[src/rtl/multicycle_core.sv]
// Multi-cycle FETCH/DECODE/EXEC core: 16-bit instructions over a req/valid fetch port,
// parametrised data/PC width and register count, with HALT and sticky illegal-opcode flag.
module multicycle_core #(
  parameter int DATA_W   = 8,
  parameter int PC_W     = 8,
  parameter int NUM_REGS = 4
) (
  input  logic              clk,
  input  logic              reset,
  output logic              imem_req,
  output logic [PC_W-1:0]   imem_addr,
  input  logic [15:0]       imem_data,
  input  logic              imem_valid,
  output logic              retire,
  output logic              wb_en,
  output logic [3:0]        wb_addr,
  output logic [DATA_W-1:0] wb_data,
  output logic              halted,
  output logic              illegal
);
  localparam int RIDX_W = (NUM_REGS > 1) ? $clog2(NUM_REGS) : 1;

  typedef enum logic [1:0] {S_FETCH, S_DECODE, S_EXEC, S_HALT} state_t;

  state_t             state_q, state_d;
  logic [PC_W-1:0]    pc_q, pc_d;
  logic [15:0]        ir_q, ir_d;
  logic [DATA_W-1:0]  regs_q [NUM_REGS];
  logic [DATA_W-1:0]  regs_d [NUM_REGS];
  logic [DATA_W-1:0]  rs1v_q, rs1v_d, rs2v_q, rs2v_d, rdv_q, rdv_d, imm_q, imm_d;
  logic [PC_W-1:0]    off_q, off_d;
  logic               illegal_q, illegal_d;

  logic [3:0]         op;
  logic [RIDX_W-1:0]  rd_idx, rs1_idx, rs2_idx;
  logic [DATA_W-1:0]  alu;
  logic               wr;
  logic [PC_W-1:0]    pc_nxt;
  logic               unused_ir;

  always_comb begin
    op        = ir_q[15:12];
    rd_idx    = ir_q[8 +: RIDX_W];
    rs1_idx   = ir_q[4 +: RIDX_W];
    rs2_idx   = ir_q[0 +: RIDX_W];
    unused_ir = ^ir_q;
  end

  always_ff @(posedge clk) begin
    if (reset) begin
      state_q   <= S_FETCH;
      pc_q      <= '0;
      ir_q      <= '0;
      regs_q    <= '{default: '0};
      rs1v_q    <= '0;
      rs2v_q    <= '0;
      rdv_q     <= '0;
      imm_q     <= '0;
      off_q     <= '0;
      illegal_q <= 1'b0;
    end else begin
      state_q   <= state_d;
      pc_q      <= pc_d;
      ir_q      <= ir_d;
      regs_q    <= regs_d;
      rs1v_q    <= rs1v_d;
      rs2v_q    <= rs2v_d;
      rdv_q     <= rdv_d;
      imm_q     <= imm_d;
      off_q     <= off_d;
      illegal_q <= illegal_d;
    end
  end

  // Execute-stage datapath: ALU result, write enable and successor pc
  always_comb begin
    alu    = '0;
    wr     = 1'b0;
    pc_nxt = pc_q + PC_W'(1);
    unique case (op)
      4'h1: begin alu = rs1v_q + rs2v_q; wr = 1'b1; end
      4'h2: begin alu = rs1v_q - rs2v_q; wr = 1'b1; end
      4'h3: begin alu = rs1v_q & rs2v_q; wr = 1'b1; end
      4'h4: begin alu = rs1v_q | rs2v_q; wr = 1'b1; end
      4'h5: begin alu = rs1v_q ^ rs2v_q; wr = 1'b1; end
      4'h6: begin alu = imm_q;           wr = 1'b1; end
      4'h7: begin alu = rdv_q + imm_q;   wr = 1'b1; end
      4'h8: if (rdv_q == '0) pc_nxt = pc_q + off_q;
      4'h9: pc_nxt = pc_q + off_q;
      4'hF: pc_nxt = pc_q;
      default: ;
    endcase
  end

  always_comb begin
    state_d   = state_q;
    pc_d      = pc_q;
    ir_d      = ir_q;
    regs_d    = regs_q;
    rs1v_d    = rs1v_q;
    rs2v_d    = rs2v_q;
    rdv_d     = rdv_q;
    imm_d     = imm_q;
    off_d     = off_q;
    illegal_d = illegal_q;
    unique case (state_q)
      S_FETCH: if (imem_valid) begin
        ir_d    = imem_data;
        state_d = S_DECODE;
      end
      S_DECODE: begin
        rs1v_d  = (rs1_idx == '0) ? '0 : regs_q[rs1_idx];
        rs2v_d  = (rs2_idx == '0) ? '0 : regs_q[rs2_idx];
        rdv_d   = (rd_idx  == '0) ? '0 : regs_q[rd_idx];
        imm_d   = DATA_W'($signed(ir_q[7:0]));
        off_d   = PC_W'($signed(ir_q[7:0]));
        state_d = S_EXEC;
      end
      S_EXEC: begin
        pc_d = pc_nxt;
        if (wr && rd_idx != '0) regs_d[rd_idx] = alu;
        if (op >= 4'hA && op <= 4'hE) illegal_d = 1'b1;
        state_d = (op == 4'hF) ? S_HALT : S_FETCH;
      end
      S_HALT: ;
      default: state_d = S_FETCH;
    endcase
  end

  always_comb begin
    imem_req  = (state_q == S_FETCH);
    imem_addr = pc_q;
    retire    = (state_q == S_EXEC);
    wb_en     = retire && wr;
    wb_addr   = wb_en ? 4'(rd_idx) : '0;
    wb_data   = wb_en ? alu : '0;
    halted    = (state_q == S_HALT);
    illegal   = illegal_q;
  end

endmodule

[config.mk]
export PLATFORM = ihp-sg13g2
export DESIGN_NAME = multicycle_core
export DESIGN_NICKNAME = d
export VERILOG_FILES = /design/src/rtl/multicycle_core.sv
export SDC_FILE = /design/constraint.sdc
export NUM_CORES = 1
export LEC_CHECK = 0
export ABC_AREA = 1
export ABC_CLOCK_PERIOD_IN_PS = 3100
export BUFFER_PORTS_ARGS = -buffer_cell sg13g2_buf_2
export CAP_MARGIN = 10
export CORE_MARGIN = 24
export CORE_UTILIZATION = 65
export DETAILED_ROUTE_END_ITERATION = 10
export PLACE_DENSITY = 0.88
export SLEW_MARGIN = 20
export SYNTH_ARGS = -nofsm -noshare
export SYNTH_HDL_FRONTEND = slang
export SYNTH_SLANG_ARGS = --single-unit
[constraint.sdc]
create_clock -name clk -period 3.1 [get_ports clk]
set_input_delay 0.31 -clock clk [delete_from_list [all_inputs] [get_ports clk]]
set_output_delay 0.31 -clock clk [all_outputs]
set_load 0.03 [all_outputs]
[ihp-sg13g2_excerpts/config.mk]
# Some lines of ihp-sg13g2/config.mk
# The design's config.mk overrides what is set with ?=.
export DONT_USE_CELLS += \
sg13g2_lgcp_1 \
sg13g2_sighold \
sg13g2_slgcp_1 \
sg13g2_dfrbp_2
export IO_PLACER_V ?= Metal2
export IO_PLACER_H ?= Metal3
export MIN_ROUTING_LAYER    ?= Metal2
export MAX_ROUTING_LAYER    ?= Metal5
[ihp-sg13g2_excerpts/tech.lef]
# Some lines of ihp-sg13g2/lef/sg13g2_tech.lef
LAYER Metal1
  TYPE ROUTING ;
  DIRECTION HORIZONTAL ;
  PITCH 0.42 ;
  WIDTH 0.16 ;
END Metal1
LAYER Metal2
  TYPE ROUTING ;
  DIRECTION VERTICAL ;
  PITCH 0.48 ;
  WIDTH 0.20 ;
END Metal2
LAYER Metal3
  TYPE ROUTING ;
  DIRECTION HORIZONTAL ;
  PITCH 0.42 ;
  WIDTH 0.20 ;
END Metal3
LAYER Metal4
  TYPE ROUTING ;
  DIRECTION VERTICAL ;
  PITCH 0.48 ;
  WIDTH 0.20 ;
END Metal4
LAYER Metal5
  TYPE ROUTING ;
  DIRECTION HORIZONTAL ;
  PITCH 0.42 ;
  WIDTH 0.20 ;
END Metal5
# Some lines of ihp-sg13g2/lef/sg13g2_stdcell.lef
SITE CoreSite
  CLASS CORE ;
  SIZE 0.48 BY 3.78 ;
END CoreSite
[ihp-sg13g2_excerpts/setRC.tcl]
# Some lines of ihp-sg13g2/setRC.tcl
# kohm/um and pF/um, for estimates until the routed wires are extracted.
set_layer_rc -layer Metal2 -resistance 2.53519E-03 -capacitance 1.69121E-04
set_layer_rc -layer Metal3 -resistance 1.54329E-03 -capacitance 1.82832E-04
set_layer_rc -layer Metal4 -resistance 6.31424E-04 -capacitance 1.66454E-04
set_layer_rc -layer Metal5 -resistance 6.84051E-04 -capacitance 8.57431E-05
set_wire_rc -signal -resistance 2.07259E-03 -capacitance 1.73072E-04
set_wire_rc -clock -resistance 2.48603E-03 -capacitance 1.44812E-04
[ihp-sg13g2_excerpts/cells.lib]
/* Parts of the Liberty data used for synthesis and timing (excerpt, values as in the source).
   Cells: for some kinds of gate, the type with the most instances after synthesis of run 1. It also
   covers part of the worst setup path after layout of run 1. Some of that path's arcs have their
   delay table, in full. Other cells, attributes and tables are omitted. */
/* ihp-sg13g2/lib/sg13g2_stdcell_typ_1p20V_25C.lib */
library (sg13g2_stdcell_typ_1p20V_25C) {
  delay_model : table_lookup;
  capacitive_load_unit (1,pf);
  leakage_power_unit : "1pW";
  time_unit : "1ns";
  voltage_unit : "1V";
  input_threshold_pct_fall : 50;
  input_threshold_pct_rise : 50;
  nom_temperature : 25;
  nom_voltage : 1.2;
  output_threshold_pct_fall : 50;
  output_threshold_pct_rise : 50;
  slew_lower_threshold_pct_fall : 20;
  slew_lower_threshold_pct_rise : 20;
  slew_upper_threshold_pct_fall : 80;
  slew_upper_threshold_pct_rise : 80;
  operating_conditions (sg13g2_stdcell_typ_1p20V_25C) {
    process : 1;
    temperature : 25;
    voltage : 1.2;
  }
  lu_table_template (TIMING_DELAY_7x7ds1) {
    variable_1 : input_net_transition;
    variable_2 : total_output_net_capacitance;
  }
  cell (sg13g2_a21oi_1) {
    area : 9.072;
    cell_leakage_power : 114.477;
    pin (Y) {
      direction : "output";
      function : "!((A1*A2)+B1)";
    }
    pin (A1) {
      direction : "input";
      capacitance : 0.00301392;
    }
    pin (A2) {
      direction : "input";
      capacitance : 0.00304949;
    }
    pin (B1) {
      direction : "input";
      capacitance : 0.00287829;
    }
  }
  cell (sg13g2_inv_1) {
    area : 5.4432;
    cell_leakage_power : 63.0032;
    pin (Y) {
      direction : "output";
      function : "!(A)";
    }
    pin (A) {
      direction : "input";
      capacitance : 0.00286745;
    }
  }
  cell (sg13g2_inv_2) {
    area : 7.2576;
    pin (Y) {
      direction : "output";
      function : "!(A)";
      timing () {
        related_pin : "A";
        timing_sense : negative_unate;
        timing_type : combinational;
        cell_fall (TIMING_DELAY_7x7ds1) {
          index_1 ("0.0186, 0.0966, 0.174, 0.3294, 0.6408, 1.263, 2.5074");
          index_2 ("0.001, 0.0468, 0.078, 0.1296, 0.216, 0.36, 0.6");
          values ( \
            "0.0173028, 0.0716669, 0.106156, 0.163123, 0.258475, 0.417396, 0.68226", \
            "0.0342181, 0.117249, 0.15504, 0.213225, 0.308645, 0.46743, 0.732307", \
            "0.0429622, 0.15119, 0.195612, 0.259395, 0.357625, 0.516723, 0.781222", \
            "0.0539328, 0.201876, 0.259013, 0.336465, 0.4471, 0.613105, 0.878538", \
            "0.0687964, 0.27678, 0.354385, 0.456963, 0.594909, 0.787725, 1.07158", \
            "0.0883517, 0.380479, 0.491683, 0.632519, 0.819937, 1.06572, 1.40555", \
            "0.113438, 0.515765, 0.676644, 0.88139, 1.14059, 1.48104, 1.92428" \
          );
        }
      }
    }
    pin (A) {
      direction : "input";
      capacitance : 0.00567488;
    }
  }
  cell (sg13g2_nand2_1) {
    area : 7.2576;
    cell_leakage_power : 81.2456;
    pin (Y) {
      direction : "output";
      function : "!(A*B)";
    }
    pin (A) {
      direction : "input";
      capacitance : 0.00288593;
    }
    pin (B) {
      direction : "input";
      capacitance : 0.00297812;
    }
  }
  cell (sg13g2_nand3_1) {
    area : 9.072;
    pin (Y) {
      direction : "output";
      function : "!(A*B*C)";
      timing () {
        related_pin : "B";
        timing_sense : negative_unate;
        timing_type : combinational;
        cell_fall (TIMING_DELAY_7x7ds1) {
          index_1 ("0.0186, 0.0966, 0.174, 0.3294, 0.6408, 1.263, 2.5074");
          index_2 ("0.001, 0.0234, 0.039, 0.0648, 0.108, 0.18, 0.3");
          values ( \
            "0.0533148, 0.188643, 0.281644, 0.435409, 0.692412, 1.12095, 1.83511", \
            "0.0793009, 0.223065, 0.316535, 0.470481, 0.727995, 1.15692, 1.87092", \
            "0.0964369, 0.254611, 0.349713, 0.504202, 0.761771, 1.19054, 1.9057", \
            "0.119542, 0.308527, 0.411013, 0.569884, 0.82877, 1.25777, 1.97299", \
            "0.151558, 0.395689, 0.514605, 0.689952, 0.960926, 1.39386, 2.10871", \
            "0.19783, 0.52577, 0.675432, 0.886294, 1.19177, 1.65365, 2.38264", \
            "0.268195, 0.709684, 0.911292, 1.18024, 1.55747, 2.09096, 2.88425" \
          );
        }
      }
    }
    pin (A) {
      direction : "input";
      capacitance : 0.00287977;
    }
    pin (B) {
      direction : "input";
      capacitance : 0.00300949;
    }
    pin (C) {
      direction : "input";
      capacitance : 0.00297917;
    }
  }
  cell (sg13g2_nor2_2) {
    area : 10.8864;
    pin (Y) {
      direction : "output";
      function : "!(A+B)";
      timing () {
        related_pin : "B";
        timing_sense : negative_unate;
        timing_type : combinational;
        cell_rise (TIMING_DELAY_7x7ds1) {
          index_1 ("0.0186, 0.0966, 0.174, 0.3294, 0.6408, 1.263, 2.5074");
          index_2 ("0.001, 0.0234, 0.039, 0.0648, 0.108, 0.18, 0.3");
          values ( \
            "0.0310609, 0.0993172, 0.144975, 0.219761, 0.344584, 0.552478, 0.899323", \
            "0.0515849, 0.133242, 0.179925, 0.255235, 0.380412, 0.588677, 0.935714", \
            "0.062146, 0.161613, 0.212425, 0.289809, 0.415365, 0.623506, 0.970105", \
            "0.0767924, 0.204997, 0.266687, 0.354271, 0.486423, 0.696637, 1.04305", \
            "0.0960221, 0.26652, 0.346924, 0.456857, 0.612191, 0.839146, 1.19266", \
            "0.121341, 0.34647, 0.454533, 0.599503, 0.797765, 1.07213, 1.46405", \
            "0.153764, 0.45101, 0.594452, 0.790402, 1.05603, 1.41106, 1.90204" \
          );
        }
      }
    }
    pin (A) {
      direction : "input";
      capacitance : 0.00580332;
    }
    pin (B) {
      direction : "input";
      capacitance : 0.00560432;
    }
  }
  cell (sg13g2_o21ai_1) {
    area : 9.072;
    cell_leakage_power : 126.64;
    pin (Y) {
      direction : "output";
      function : "!((A1+A2)*B1)";
    }
    pin (A1) {
      direction : "input";
      capacitance : 0.00337155;
    }
    pin (A2) {
      direction : "input";
      capacitance : 0.0033406;
    }
    pin (B1) {
      direction : "input";
      capacitance : 0.00320963;
    }
  }
}
== Use of the excerpt's cells after synthesis of run 1 ==
{| class="wikitable"
|+ Instances and area
! cell type !! number !! area (um^2)
|-
| nand2_1 || 128 || 929.0
|-
| a21oi_1 || 117 || 1061.4
|-
| o21ai_1 || 87 || 789.3
|-
| inv_1 || 82 || 446.3
|-
| nand3_1 || 16 || 145.2
|-
| nor2_2 || 3 || 32.7
|-
| inv_2 || 3 || 21.8
|-
| other types (25) || 274 || 5943.4
|-
| total || 710 || 9369.0
|}

== Worst setup path after layout of run 1, arc by arc ==
With extracted wires. A load is pins plus wire; the timer also models wire resistance, so a delay can differ from the table's value at that load.

* Kind: register -> output
* Clock arrival at the launching flip-flop: 0.3347 ns

{| class="wikitable"
|+ Arc by arc
! cell type !! timing arc !! transitions !! wire delay to the input (ns) !! input slew (ns) !! fanout !! load (pF) !! cell delay (ns) !! arrival at the output (ns)
|-
| dfrbpq_1 || CLK -> Q || rise -> rise || 0.0000 || 0.0352 || 4 || 0.0276 || 0.2413 || 0.5760
|-
| inv_2 || A -> Y || rise -> fall || 0.0003 || 0.1179 || 3 || 0.0185 || 0.0709 || 0.6472
|-
| nor2_2 || B -> Y || fall -> rise || 0.0003 || 0.0512 || 2 || 0.0103 || 0.0703 || 0.7178
|-
| nand2_2 || A -> Y || rise -> fall || 0.0001 || 0.0650 || 7 || 0.0424 || 0.1411 || 0.8590
|-
| nand2_2 || B -> Y || fall -> rise || 0.0015 || 0.1404 || 1 || 0.0078 || 0.0702 || 0.9306
|-
| xor2_1 || B -> X || rise -> rise || 0.0001 || 0.0502 || 2 || 0.0099 || 0.1390 || 1.0697
|-
| xor2_1 || B -> X || rise -> rise || 0.0000 || 0.1152 || 2 || 0.0081 || 0.1527 || 1.2224
|-
| nand3_1 || B -> Y || rise -> fall || 0.0000 || 0.0972 || 2 || 0.0112 || 0.1449 || 1.3674
|-
| nand2_2 || A -> Y || fall -> rise || 0.0001 || 0.1171 || 3 || 0.0152 || 0.0713 || 1.4388
|-
| nand2_2 || A -> Y || rise -> fall || 0.0002 || 0.0562 || 1 || 0.0062 || 0.0504 || 1.4893
|-
| nand2_2 || A -> Y || fall -> rise || 0.0000 || 0.0453 || 2 || 0.0143 || 0.0484 || 1.5377
|-
| nand2_2 || A -> Y || rise -> fall || 0.0001 || 0.0481 || 1 || 0.0082 || 0.0526 || 1.5904
|-
| nand2_2 || A -> Y || fall -> rise || 0.0001 || 0.0488 || 3 || 0.0115 || 0.0450 || 1.6355
|-
| a21oi_1 || A1 -> Y || rise -> fall || 0.0001 || 0.0427 || 1 || 0.0047 || 0.0648 || 1.7003
|-
| o21ai_1 || B1 -> Y || fall -> rise || 0.0000 || 0.0594 || 1 || 0.0068 || 0.0613 || 1.7616
|-
| nand3_1 || A -> Y || rise -> fall || 0.0001 || 0.1079 || 4 || 0.0293 || 0.2573 || 2.0190
|-
| and2_1 || A -> X || fall -> fall || 0.0006 || 0.2585 || 1 || 0.0038 || 0.1345 || 2.1541
|-
| buf_2 || A -> X || fall -> fall || 0.0000 || 0.0310 || 1 || 0.0379 || 0.1157 || 2.2699
|}

* Data arrival time: 2.2709 ns
* Required time: 2.7900 ns
* Slack: 0.5191 ns

==> flow_summary.toml, run 1 <==
[outcome]
status = "finished, violations left"
violations = "fanout limit"

[drt]
dr.max_layer_used = "Metal5"
metal3_length_mm = 8.18
vias = 5347
drt_iter0_drc = 470
routed_wl_mm = 19.8
wl_per_cell_um = 22.8
postRouteAntennaNets = 0
drcViolationCount = 0
dr_wl_metal4_mm = 1.69
firstDrtPassIters = 5
wl_metal2_mm = 9.94
viasPerCell = 6.13

[worst_setup_path]
cp-startpoint = "ir_q[13]"
cp.depth = 17
critical_path.top_delay_family = "simple AND/OR/NAND/NOR gates"
crit_top_cell = "nand2_2"
worst-setup-path-type = "reg2out"
crit_arrival_ns = 2.27
worstSetupEndpoint = "wb_data[6]"
crit_slowest_cell = "nand3_1"
r2r_end = "regs_q[14]"
reg2reg_slack_ns = 1.14
max_stage_delay_ns = 0.26
path_buf_inv = 2
crit_path_end_kind = "output pin"
crit_fanout = 7
cp_cell_sequence = "inv_2, nor2_2, nand2_2, nand2_2, xor2_1, xor2_1, nand3_1, nand2_2, nand2_2, nand2_2, nand2_2, nand2_2, a21oi_1, o21ai_1, nand3_1, and2_1, buf_2"
worst_ep_required_time_ns = 2.79
rr_worst_depth = 17
rr_startpoint = "ir_q[13]"
cp-start-kind = "flip-flop"

[floorplanning]
die_area_sq_um = 28200
n_tap_cell = 0
rows = 31
core_area_sq_um = 14100
io_pins = 44
die_y_um = 168
start_util_pct = 66.6
die_x_um = 168

[clock_network]
root_buffer = "buf_4"
post_cts_resized = 0
cts_setup_buffers = 0
numCtsBuffers = 17
clock-sinks = 81
clkTransAtPathRegs_ns = 0.04
clk_latency_ns = 0.34
cts_buffer_depth = 2
postCtsHoldBufs = 0
cts_tree = "built"
cts_htree_levels = 4

[finish]
fin_area_sq_um = 10800
syn2layout_area_growth_pct = 15.6
nFillCells = 632
final_layout_size_suffix_gt1_share_pct = 9.17
layout.nets = 878
diodes = 0
multi_input_area_sq_um = 4690
regArea_sq_um = 3970

[power_and_ir_drop]
power-per-cell-area_nw_per_um2 = 224
internal_power_w = 0.00194
power_frac_seq_pct = 61.1
p_leak_nw = 256
p_sw_w = 0.000485
p_clk_share_pct = 28.5
p_comb_share_pct = 10.3
ir_drop_mv = 5.73
switching_share_pct = 20.0

[synthesis]
ys_ff_latch = 81
synth.largest_area_cell = "dfrbpq_1"
netlist_top_cells_count = "nand2_1 (128), a21oi_1 (117), o21ai_1 (87), inv_1 (82), dfrbpq_1 (81)"
netlist-cell-type-count = 32
netlist_area_sq_um = 9370
yosys-top-cells-area = "dfrbpq_1 (42%), a21oi_1 (11%), nand2_1 (9.9%)"
yosys_warnings = 1
syn-instance-count = 710
yosysTopAreaCellShare_pct = 42.4
avgSynthCellArea_sq_um = 13.2
synth_most_common_cell = "nand2_1"
yosysSeqAreaShare_pct = 42.4
ys.flop_type = "dfrbpq_1"

[timing]
max_slew_margin_pct = 85.8
tightest_slew_ns = 0.356
clock-skew-final_ns = 0.00404
setup_tns_ns = 0
drv_fanout = 1
fin_hold_ws_ns = 0.171
worst_slack_ns = 0.519
drv_slew = 0
max_freq_mhz = 387
finalCritPeriodShare_pct = 83.3
hold_viol = 0
fin_crit_ns = 2.58
setup_viol = 0
rsz0062_at_grt = "no"

[placed_design]
dp_hpwl_mm = 15.8
gp_congestion = 0.527
place_ws_ns = 0.891
port_buffers = 39
place_area_sq_um = 10400

[global_routing]
grt-ovfl-total = 0
antenna_found_initial = 0
grt_pass1_wl_mm = 31.9
grt_pass1_vias = 5151
grt_max_degree = 17
grt.total_usage_pct = 9.72

[flow_run]
maxCapViolations = 0

[min_path]
hold_class = "in2reg"
[flip-flops by register name, summed over array words and instances, names as in the netlist]
| name | flops |
|---|---|
| illegal | 1 |
| imem_addr | 8 |
| ir_q | 14 |
| off_q | 8 |
| rdv_q | 8 |
| regs_q | 24 |
| rs1v_q | 8 |
| rs2v_q | 8 |
| state_q | 2 |
[worst min-delay path by stage]
stage,from,end,cells after the start
finish,reset,regs_q[10],2
detailed placement,ir_q[3],off_q[3],2
CTS,reset,regs_q[12],2
floorplan,ir_q[6],ir_q[6],2
global route,imem_data[9],ir_q[9],3
global placement,ir_q[7],off_q[7],2
[metal layers]
| metal | GRT usage (%) | up-vias |
|---|---|---|
| Metal1 | - | 2645 |
| Metal2 | 25.5 | 2399 |
| Metal3 | 14.2 | 295 |
| Metal4 | 0.523 | 8 |
| Metal5 | 0 | - |
[worst reg2reg max path, delay by kind of cell, from the launching register on]
kind | cells | stage delay [ns]
compound gates | 2 | 0.12
xor+xnor | 2 | 0.29
buf+inv | 1 | 0.07
flops | 1 | 0.24
simple gates | 12 | 1.11
[power groups by stage]
stage	Sequential [W]	Combinational, W	Clock (W)
3_5_place_dp	0.00150	0.000243	0
5_1_grt	0.00148	0.000280	0.000744
2_1_floorplan	0.00149	0.000181	0
3_3_place_gp	0.00149	0.000232	0
4_1_cts	0.00148	0.000245	0.000697
6_report	0.00148	0.000251	0.000692
[cell families (layout without fill, tap and decap cells)]
group | Yosys count | in the layout | synth area share (%)
AOI/OAI and AO/OA | 233 | 233 | 23.6
DFF | 81 | 81 | 42.4
xor gates and xnor gates | 31 | 31 | 4.80
other | 2 | 83 | 0.155
and+or+nand+nor | 250 | 250 | 21.7
buffers and inverters | 113 | 194 | 7.46
[cells in the final DEF (no fill, tap or decap)]
| cell type | Yosys | layout |
|---|---|---|
| a21oi_2 | 3 | 3 |
| nor2_2 | 3 | 3 |
| nand2b_1 | 7 | 7 |
| nor3_1 | 11 | 11 |
| dfrbpq_1 | 81 | 81 |
| a22oi_1 | 15 | 15 |
| a21oi_1 | 117 | 117 |
| nor4_1 | 6 | 6 |
| inv_1 | 82 | 97 |
| nand2_1 | 128 | 128 |
| buf_2 | 0 | 39 |
| nor4_2 | 1 | 1 |
| and2_1 | 2 | 2 |
| tielo | 1 | 2 |
| buf_4 | 1 | 1 |
| nor2_1 | 48 | 48 |
| nor3_2 | 2 | 2 |
| o21ai_1 | 87 | 87 |
| inv_4 | 1 | 1 |
| nand3b_1 | 4 | 4 |
| a21o_1 | 4 | 4 |
| nand3_1 | 16 | 16 |
| nand2_2 | 10 | 10 |
| nor2b_2 | 1 | 1 |
| xnor2_1 | 17 | 17 |
| or2_1 | 1 | 1 |
| buf_8 | 1 | 16 |
| a221oi_1 | 7 | 7 |
| xor2_1 | 14 | 14 |
| tiehi | 1 | 81 |
| buf_1 | 25 | 37 |
| inv_2 | 3 | 3 |
| nor2b_1 | 10 | 10 |
[per-stage QoR]
stage,cells,power (W),util (%)
CTS,872,0.00242,77.0
floorplan,791,0.00167,-
global placement,840,0.00173,73.7
finish,872,0.00242,77.0
global route,872,0.00251,77.0
detailed placement,840,0.00174,73.7
[layout make-up]
class / instances / share of cell area [%]
inverters: 86 / 4.42
flip-flops and latches: 81 / 36.6
tie cells: 83 / 5.56
clock inverters: 15 / 0.754
clock buffers: 17 / 3.62
repair buffers: 76 / 5.74
multi-input cells: 514 / 43.3
(Power assumes the default switching activity.)
==> run 2, diff against run 1 <==
--- a/config.mk
+++ b/config.mk
@@ -6,13 +6,13 @@
 export NUM_CORES = 1
 export LEC_CHECK = 0
 export ABC_AREA = 1
-export ABC_CLOCK_PERIOD_IN_PS = 3100
+export ABC_CLOCK_PERIOD_IN_PS = 2200
 export BUFFER_PORTS_ARGS = -buffer_cell sg13g2_buf_2
 export CAP_MARGIN = 10
 export CORE_MARGIN = 24
-export CORE_UTILIZATION = 65
+export CORE_UTILIZATION = 54
 export DETAILED_ROUTE_END_ITERATION = 10
-export PLACE_DENSITY = 0.88
+export PLACE_DENSITY = 0.78
 export SLEW_MARGIN = 20
 export SYNTH_ARGS = -nofsm -noshare
 export SYNTH_HDL_FRONTEND = slang
==> constraint.sdc (replaced) <==
create_clock -name clk -period 2.2 [get_ports clk]
set_input_delay 0.22 -clock clk [delete_from_list [all_inputs] [get_ports clk]]
set_output_delay 0.22 -clock clk [all_outputs]
set_load 0.03 [all_outputs]
==> run 2 against run 1 <==
The flow finishes with violations (fanout limit, setup timing). Via count is 2.4% higher. Non-clock buffer count is 57 higher. Count of clock-buffer cells in the layout is the same. First-iteration DRC count is 9.4% lower. Core utilization shrank 9.8 points. Sequential cell count stayed put. Clock power increased by 44%. Critical path depth unchanged. Critical path type unchanged. Largest power group unchanged. Highest routed layer unchanged.
==> flow_summary.toml, run 2 (synthesis results as in run 1) <==
[global_routing]
grt-ovfl-total = 0
grt_use_metal3_pct = 12.2
grt_busiest_layer = "Metal2"
grt_max_degree = 17
use_metal2_pct = 24.0
grt_pass1_wl_mm = 32.5
globalRoutemetal4Util_pct = 0.511
grt_pass1_vias = 5114
grt.total_usage_pct = 8.82
antenna_found_initial = 0

[worst_setup_path]
crit_slowest_cell = "dfrbpq_2"
r2r_end = "regs_q[19]"
cp-start-kind = "flip-flop"
rr_worst_depth = 19
worst_ep_required_time_ns = 1.98
crit_path_end_kind = "output pin"
crit_fanout = 5
crit_arrival_ns = 2.13
path_buf_inv = 10
cp_cell_sequence = "inv_4, nand3_1, buf_2, nand2_2, xor2_1, xor2_1, buf_1, buf_1, buf_1, buf_1, buf_1, buf_1, buf_1, a21oi_1, nand3b_1, a21oi_2, buf_8"
crit_top_cell = "buf_1"
critical_path.top_delay_family = "buffers and inverters"
worst-setup-path-type = "reg2out"
rr_startpoint = "rs2v_q[1]"
reg2reg_slack_ns = 0.14
max_stage_delay_ns = 0.21

[floorplanning]
start_util_pct = 55.4
n_tap_cell = 0
die_y_um = 180
rows = 34
die_x_um = 180
die_area_sq_um = 32300
core_area_sq_um = 16900
io_pins = 44

[clock_network]
clock-sinks = 81
root_buffer = "buf_4"
clkTransAtPathRegs_ns = 0.04
cts_htree_levels = 4
cts_buffer_depth = 2
numCtsBuffers = 17
clk_latency_ns = 0.34
cts_tree = "built"
postCtsHoldBufs = 0

[timing]
drv_fanout = 1
setup_tns_ns = -0.370
hold_viol = 0
clock-skew-final_ns = 0.00637
rsz0062_at_grt = "yes"
fin_crit_ns = 2.35
max_freq_mhz = 426
setup_viol = 6
max_slew_margin_pct = 85.0
drv_slew = 0
finalCritPeriodShare_pct = 107
tightest_slew_ns = 0.376
worst_slack_ns = -0.146

[finish]
largest_register_ffs = 24
syn2layout_area_growth_pct = 21.2
mostFrequentLayoutCells = "nand2_1 (123), a21oi_1 (114), inv_1 (96)"
diodes = 0
regMostFlops = "regs_q"
mostFrequentLayoutCell = "nand2_1"
fin_area_sq_um = 11400
layout.nets = 935
top_regs = "regs_q (24), ir_q (14)"
nFillCells = 835
final_layout_size_suffix_gt1_share_pct = 11.2

[power_and_ir_drop]
p_clk_share_pct = 28.6
p_comb_share_pct = 11.8
switching_share_pct = 20.9
power-per-cell-area_nw_per_um2 = 308
internal_power_w = 0.00277
power_frac_seq_pct = 59.6
p_sw_w = 0.000729
power_w = 0.00350
p_leak_nw = 405
ir_drop_mv = 8.80

[drt]
vias = 5477
drcViolationCount = 0
wl_per_cell_um = 22.3
routed_wl_mm = 20.7
viasPerCell = 5.90
firstDrtPassIters = 5
drt_iter0_drc = 426
postRouteAntennaNets = 0

[outcome]
violations = "fanout limit, setup timing"
status = "finished, violations left"

[placed_design]
port_buffers = 39
place_ws_ns = 0.119
dp_hpwl_mm = 15.6
place_area_sq_um = 10400
gp_congestion = 0.467

[min_path]
holdPathStages = 3
hold_class = "in2reg"
whs_endpoint = "ir_q[8]"
hold_start = "imem_data[8]"

[flow_run]
maxCapViolations = 0
-- run 2: cell count changes in the layout (fill, tap and decap cells not counted), sizes merged --
cell	change
buf	+57
-- run 2: power groups by stage --
stage	Sequential, W	Clock, W	Combinational [W]
finish	0.00209	0.000999	0.000413
global route	0.00209	0.00108	0.000456
CTS	0.00209	0.00101	0.000381
detailed placement	0.00211	0	0.000343
global placement	0.00210	0	0.000332
floorplan	0.00210	0	0.000255
-- run 2: how the worst max path moves through the flow --
stage,start,endpoint,slack [ns],cells past startpoint
after floorplan,ir_q[13],wb_data[7],0.42,18
after global placement,ir_q[13],wb_data[7],0.20,19
after detailed placement,ir_q[13],wb_data[7],0.12,19
after CTS,ir_q[13],wb_data[7],-0.009,20
after global routing,rs2v_q[1],wb_data[3],-0.28,17
final,rs2v_q[1],wb_data[3],-0.15,17
-- run 2: repair_timing --
action | 4_1_cts | 5_1_grt
endpoints found under the setup margin | 3 | 10
resized for setup | 19 | 11
pin swaps | 19 | 11
setup buffers | 42 | 28
-- run 2: metrics by stage --
stage                     utilization [%]  instances  hold WS, ns
after global placement               61.5        844        0.284
after global routing                 67.2        929       0.0663
after floorplan                         -        791        0.269
after CTS                            66.5        918       0.0721
final                                67.2        929       0.0909
after detailed placement             61.5        844        0.287
-- run 2: layout make-up --
type / instances / area, sq um / area share (%)
multi-input cells: 514 / 4730 / 41.6
flip-flops and latches: 81 / 3990 / 35.1
repair buffers: 133 / 1080 / 9.47
tie cells: 83 / 602 / 5.30
inverters: 86 / 492 / 4.33
clock buffers: 17 / 392 / 3.45
clock inverters: 15 / 81.6 / 0.719
-- run 2: layer usage --
metal | up-vias | wire [um]
Metal2 | 2405 | 10900
Metal5 | - | 14
Metal4 | 5 | 1860
Metal1 | 2769 | -
Metal3 | 298 | 7960
-- run 2: tightest hold or removal path, stage by stage --
cell,delay (ns)
buf_2,0.06
o21ai_1,0.08
a21oi_1,0.03
==> run 3, diff against run 2 <==
--- a/config.mk
+++ b/config.mk
@@ -6,13 +6,12 @@
 export NUM_CORES = 1
 export LEC_CHECK = 0
 export ABC_AREA = 1
-export ABC_CLOCK_PERIOD_IN_PS = 2200
 export BUFFER_PORTS_ARGS = -buffer_cell sg13g2_buf_2
 export CAP_MARGIN = 10
 export CORE_MARGIN = 24
-export CORE_UTILIZATION = 54
+export CORE_UTILIZATION = 65
 export DETAILED_ROUTE_END_ITERATION = 10
-export PLACE_DENSITY = 0.78
+export PLACE_DENSITY = 0.88
 export SLEW_MARGIN = 20
 export SYNTH_ARGS = -nofsm -noshare
 export SYNTH_HDL_FRONTEND = slang
==> constraint.sdc (replaced) <==
create_clock -name clk -period 2.9 [get_ports clk]
set_input_delay 0.29 -clock clk [delete_from_list [all_inputs] [get_ports clk]]
set_output_delay 0.29 -clock clk [all_outputs]
set_load 0.03 [all_outputs]
==> run 3 against run 2 <==
The run ends with fanout limit unresolved. Routed wire length is 0.34% higher. Register-to-register slack improved by 0.75 ns. Sequential cell count unchanged. Clock power is 25% lower. Sequential share of layout area increased by 1.6 points. Combinational power is 34% lower. Via count decreased by 0.79%. Count of clock-buffer cells in the layout unchanged. Highest routed layer unchanged.
==> flow_summary.toml, run 3 (synthesis results as in run 1) <==
[power_and_ir_drop]
p_leak_nw = 260
power-per-cell-area_nw_per_um2 = 241
ir_drop_mv = 4.24

[finish]
syn2layout_area_growth_pct = 15.5
final_layout_size_suffix_gt1_share_pct = 9.20
mostFrequentLayoutCells = "nand2_1 (128), a21oi_1 (117), inv_1 (97)"
layout.nets = 876
nFillCells = 624
diodes = 0
largest_register_ffs = 24
post-route-util_pct = 76.9
regMostFlops = "regs_q"
multi_input_area_sq_um = 4690
mostFrequentLayoutCell = "nand2_1"
regArea_sq_um = 3970
top_regs = "regs_q (24), ir_q (14)"

[global_routing]
antenna_found_initial = 0
grt-ovfl-total = 0
grt_max_degree = 17
grt_pass1_wl_mm = 33.1
grt.total_usage_pct = 10.1
grt_pass1_vias = 5109

[timing]
setup_tns_ns = 0
rsz0062_at_grt = "no"
tightest_slew_ns = 0.391
clock-skew-final_ns = 0.00758
drv_slew = 0
fin_hold_ws_ns = 0.146
max_freq_mhz = 385
fin_crit_ns = 2.60
finalCritPeriodShare_pct = 89.6
setup_viol = 0
max_slew_margin_pct = 84.4
hold_viol = 0
drv_fanout = 1

[worst_setup_path]
critical_path.top_delay_family = "simple AND/OR/NAND/NOR gates"
crit_top_cell = "nand2_2"
max_stage_delay_ns = 0.27
reg2reg_slack_ns = 0.89
r2r_end = "regs_q[14]"
crit_fanout = 7
rr_worst_depth = 17
worst-setup-path-type = "reg2out"
cp-startpoint = "ir_q[13]"
path_buf_inv = 2
worstSetupEndpoint = "wb_data[6]"
worst_ep_required_time_ns = 2.61
crit_slowest_cell = "nand3_1"
cp.depth = 17
crit_arrival_ns = 2.31
cp-start-kind = "flip-flop"
cp_cell_sequence = "inv_2, nor2_2, nand2_2, nand2_2, xor2_1, xor2_1, nand3_1, nand2_2, nand2_2, nand2_2, nand2_2, nand2_2, a21oi_1, o21ai_1, nand3_1, and2_1, buf_2"
crit_path_end_kind = "output pin"
rr_startpoint = "ir_q[13]"

[floorplanning]
io_pins = 44
die_y_um = 168
start_util_pct = 66.6
die_x_um = 168
n_tap_cell = 0
core_area_sq_um = 14100
rows = 31
die_area_sq_um = 28200

[clock_network]
root_buffer = "buf_4"
clock-sinks = 81
cts_htree_levels = 4
clk_latency_ns = 0.34
cts_buffer_depth = 2
post_cts_resized = 0
clkTransAtPathRegs_ns = 0.04
cts_tree = "built"
numCtsBuffers = 17
postCtsHoldBufs = 0
cts_setup_buffers = 0

[drt]
postRouteAntennaNets = 0
routed_wl_mm = 20.8
drcViolationCount = 0
viasPerCell = 6.25
vias = 5434
wl_per_cell_um = 23.9
drt_iter0_drc = 536
firstDrtPassIters = 5

[placed_design]
dp_hpwl_mm = 16.3
gp_congestion = 0.526
port_buffers = 39

[outcome]
status = "finished, violations left"
violations = "fanout limit"

[min_path]
hold_start = "reset"
hold_class = "in2reg"

[flow_run]
maxCapViolations = 0
-- run 3: power breakdown --
group | switching [W] | internal (W)
combinational | 0.000186 | 0.0000853
clock | 0.000317 | 0.000432
sequential | 0.0000290 | 0.00156
-- run 3: stage by stage --
step	instances	instance area (sq um)	total power (W)	setup slack (ns)
6_report	870	10800	0.00260	0.302
3_3_place_gp	838	10300	0.00185	0.809
2_1_floorplan	791	9960	0.00178	1.05
5_1_grt	870	10800	0.00269	0.0637
3_5_place_dp	838	10300	0.00186	0.704
4_1_cts	870	10800	0.00260	0.318
-- run 3: layer usage --
metal / part of all wire, % / vias to the layer above / routed length [um] / track usage, %
Metal5: 0.092 / - / 19 / 0
Metal4: 8.1 / 4 / 1690 / 0.190
Metal3: 41 / 314 / 8500 / 14.4
Metal2: 51 / 2470 / 10600 / 27.2
Metal1: - / 2646 / - / -
-- run 3: how the worst min path moves through the flow --
stage	to	slack, ns	depth (start not counted)
3_5_place_dp	off_q[3]	0.28	2
6_report	off_q[4]	0.15	2
4_1_cts	off_q[4]	0.13	2
2_1_floorplan	ir_q[6]	0.27	2
3_3_place_gp	off_q[7]	0.28	2
5_1_grt	ir_q[8]	0.12	3
-- run 3: area by class of cell --
| class | instances | share of cell area (%) |
|---|---|---|
| Multi-Input combinational cell | 514 | 43.3 |
| Clock buffer | 17 | 3.62 |
| Inverter | 86 | 4.43 |
| Tie cell | 83 | 5.57 |
| Timing Repair Buffer | 74 | 5.62 |
| Clock inverter | 15 | 0.755 |
| Sequential cell | 81 | 36.7 |
-- run 3: worst reg2reg max path, stage by stage (launching register included) --
cell	delay, ns
dfrbpq_1	0.24
inv_2	0.06
nor2_2	0.07
nand2_2	0.15
nand2_2	0.07
xor2_1	0.14
xor2_1	0.15
nand3_1	0.14
nand2_2	0.07
nand2_2	0.05
nand2_2	0.05
nand2_2	0.06
nand2_2	0.05
a21oi_1	0.07
o21ai_1	0.06
nand3_1	0.27
nor2_1	0.12
nor2_1	0.06
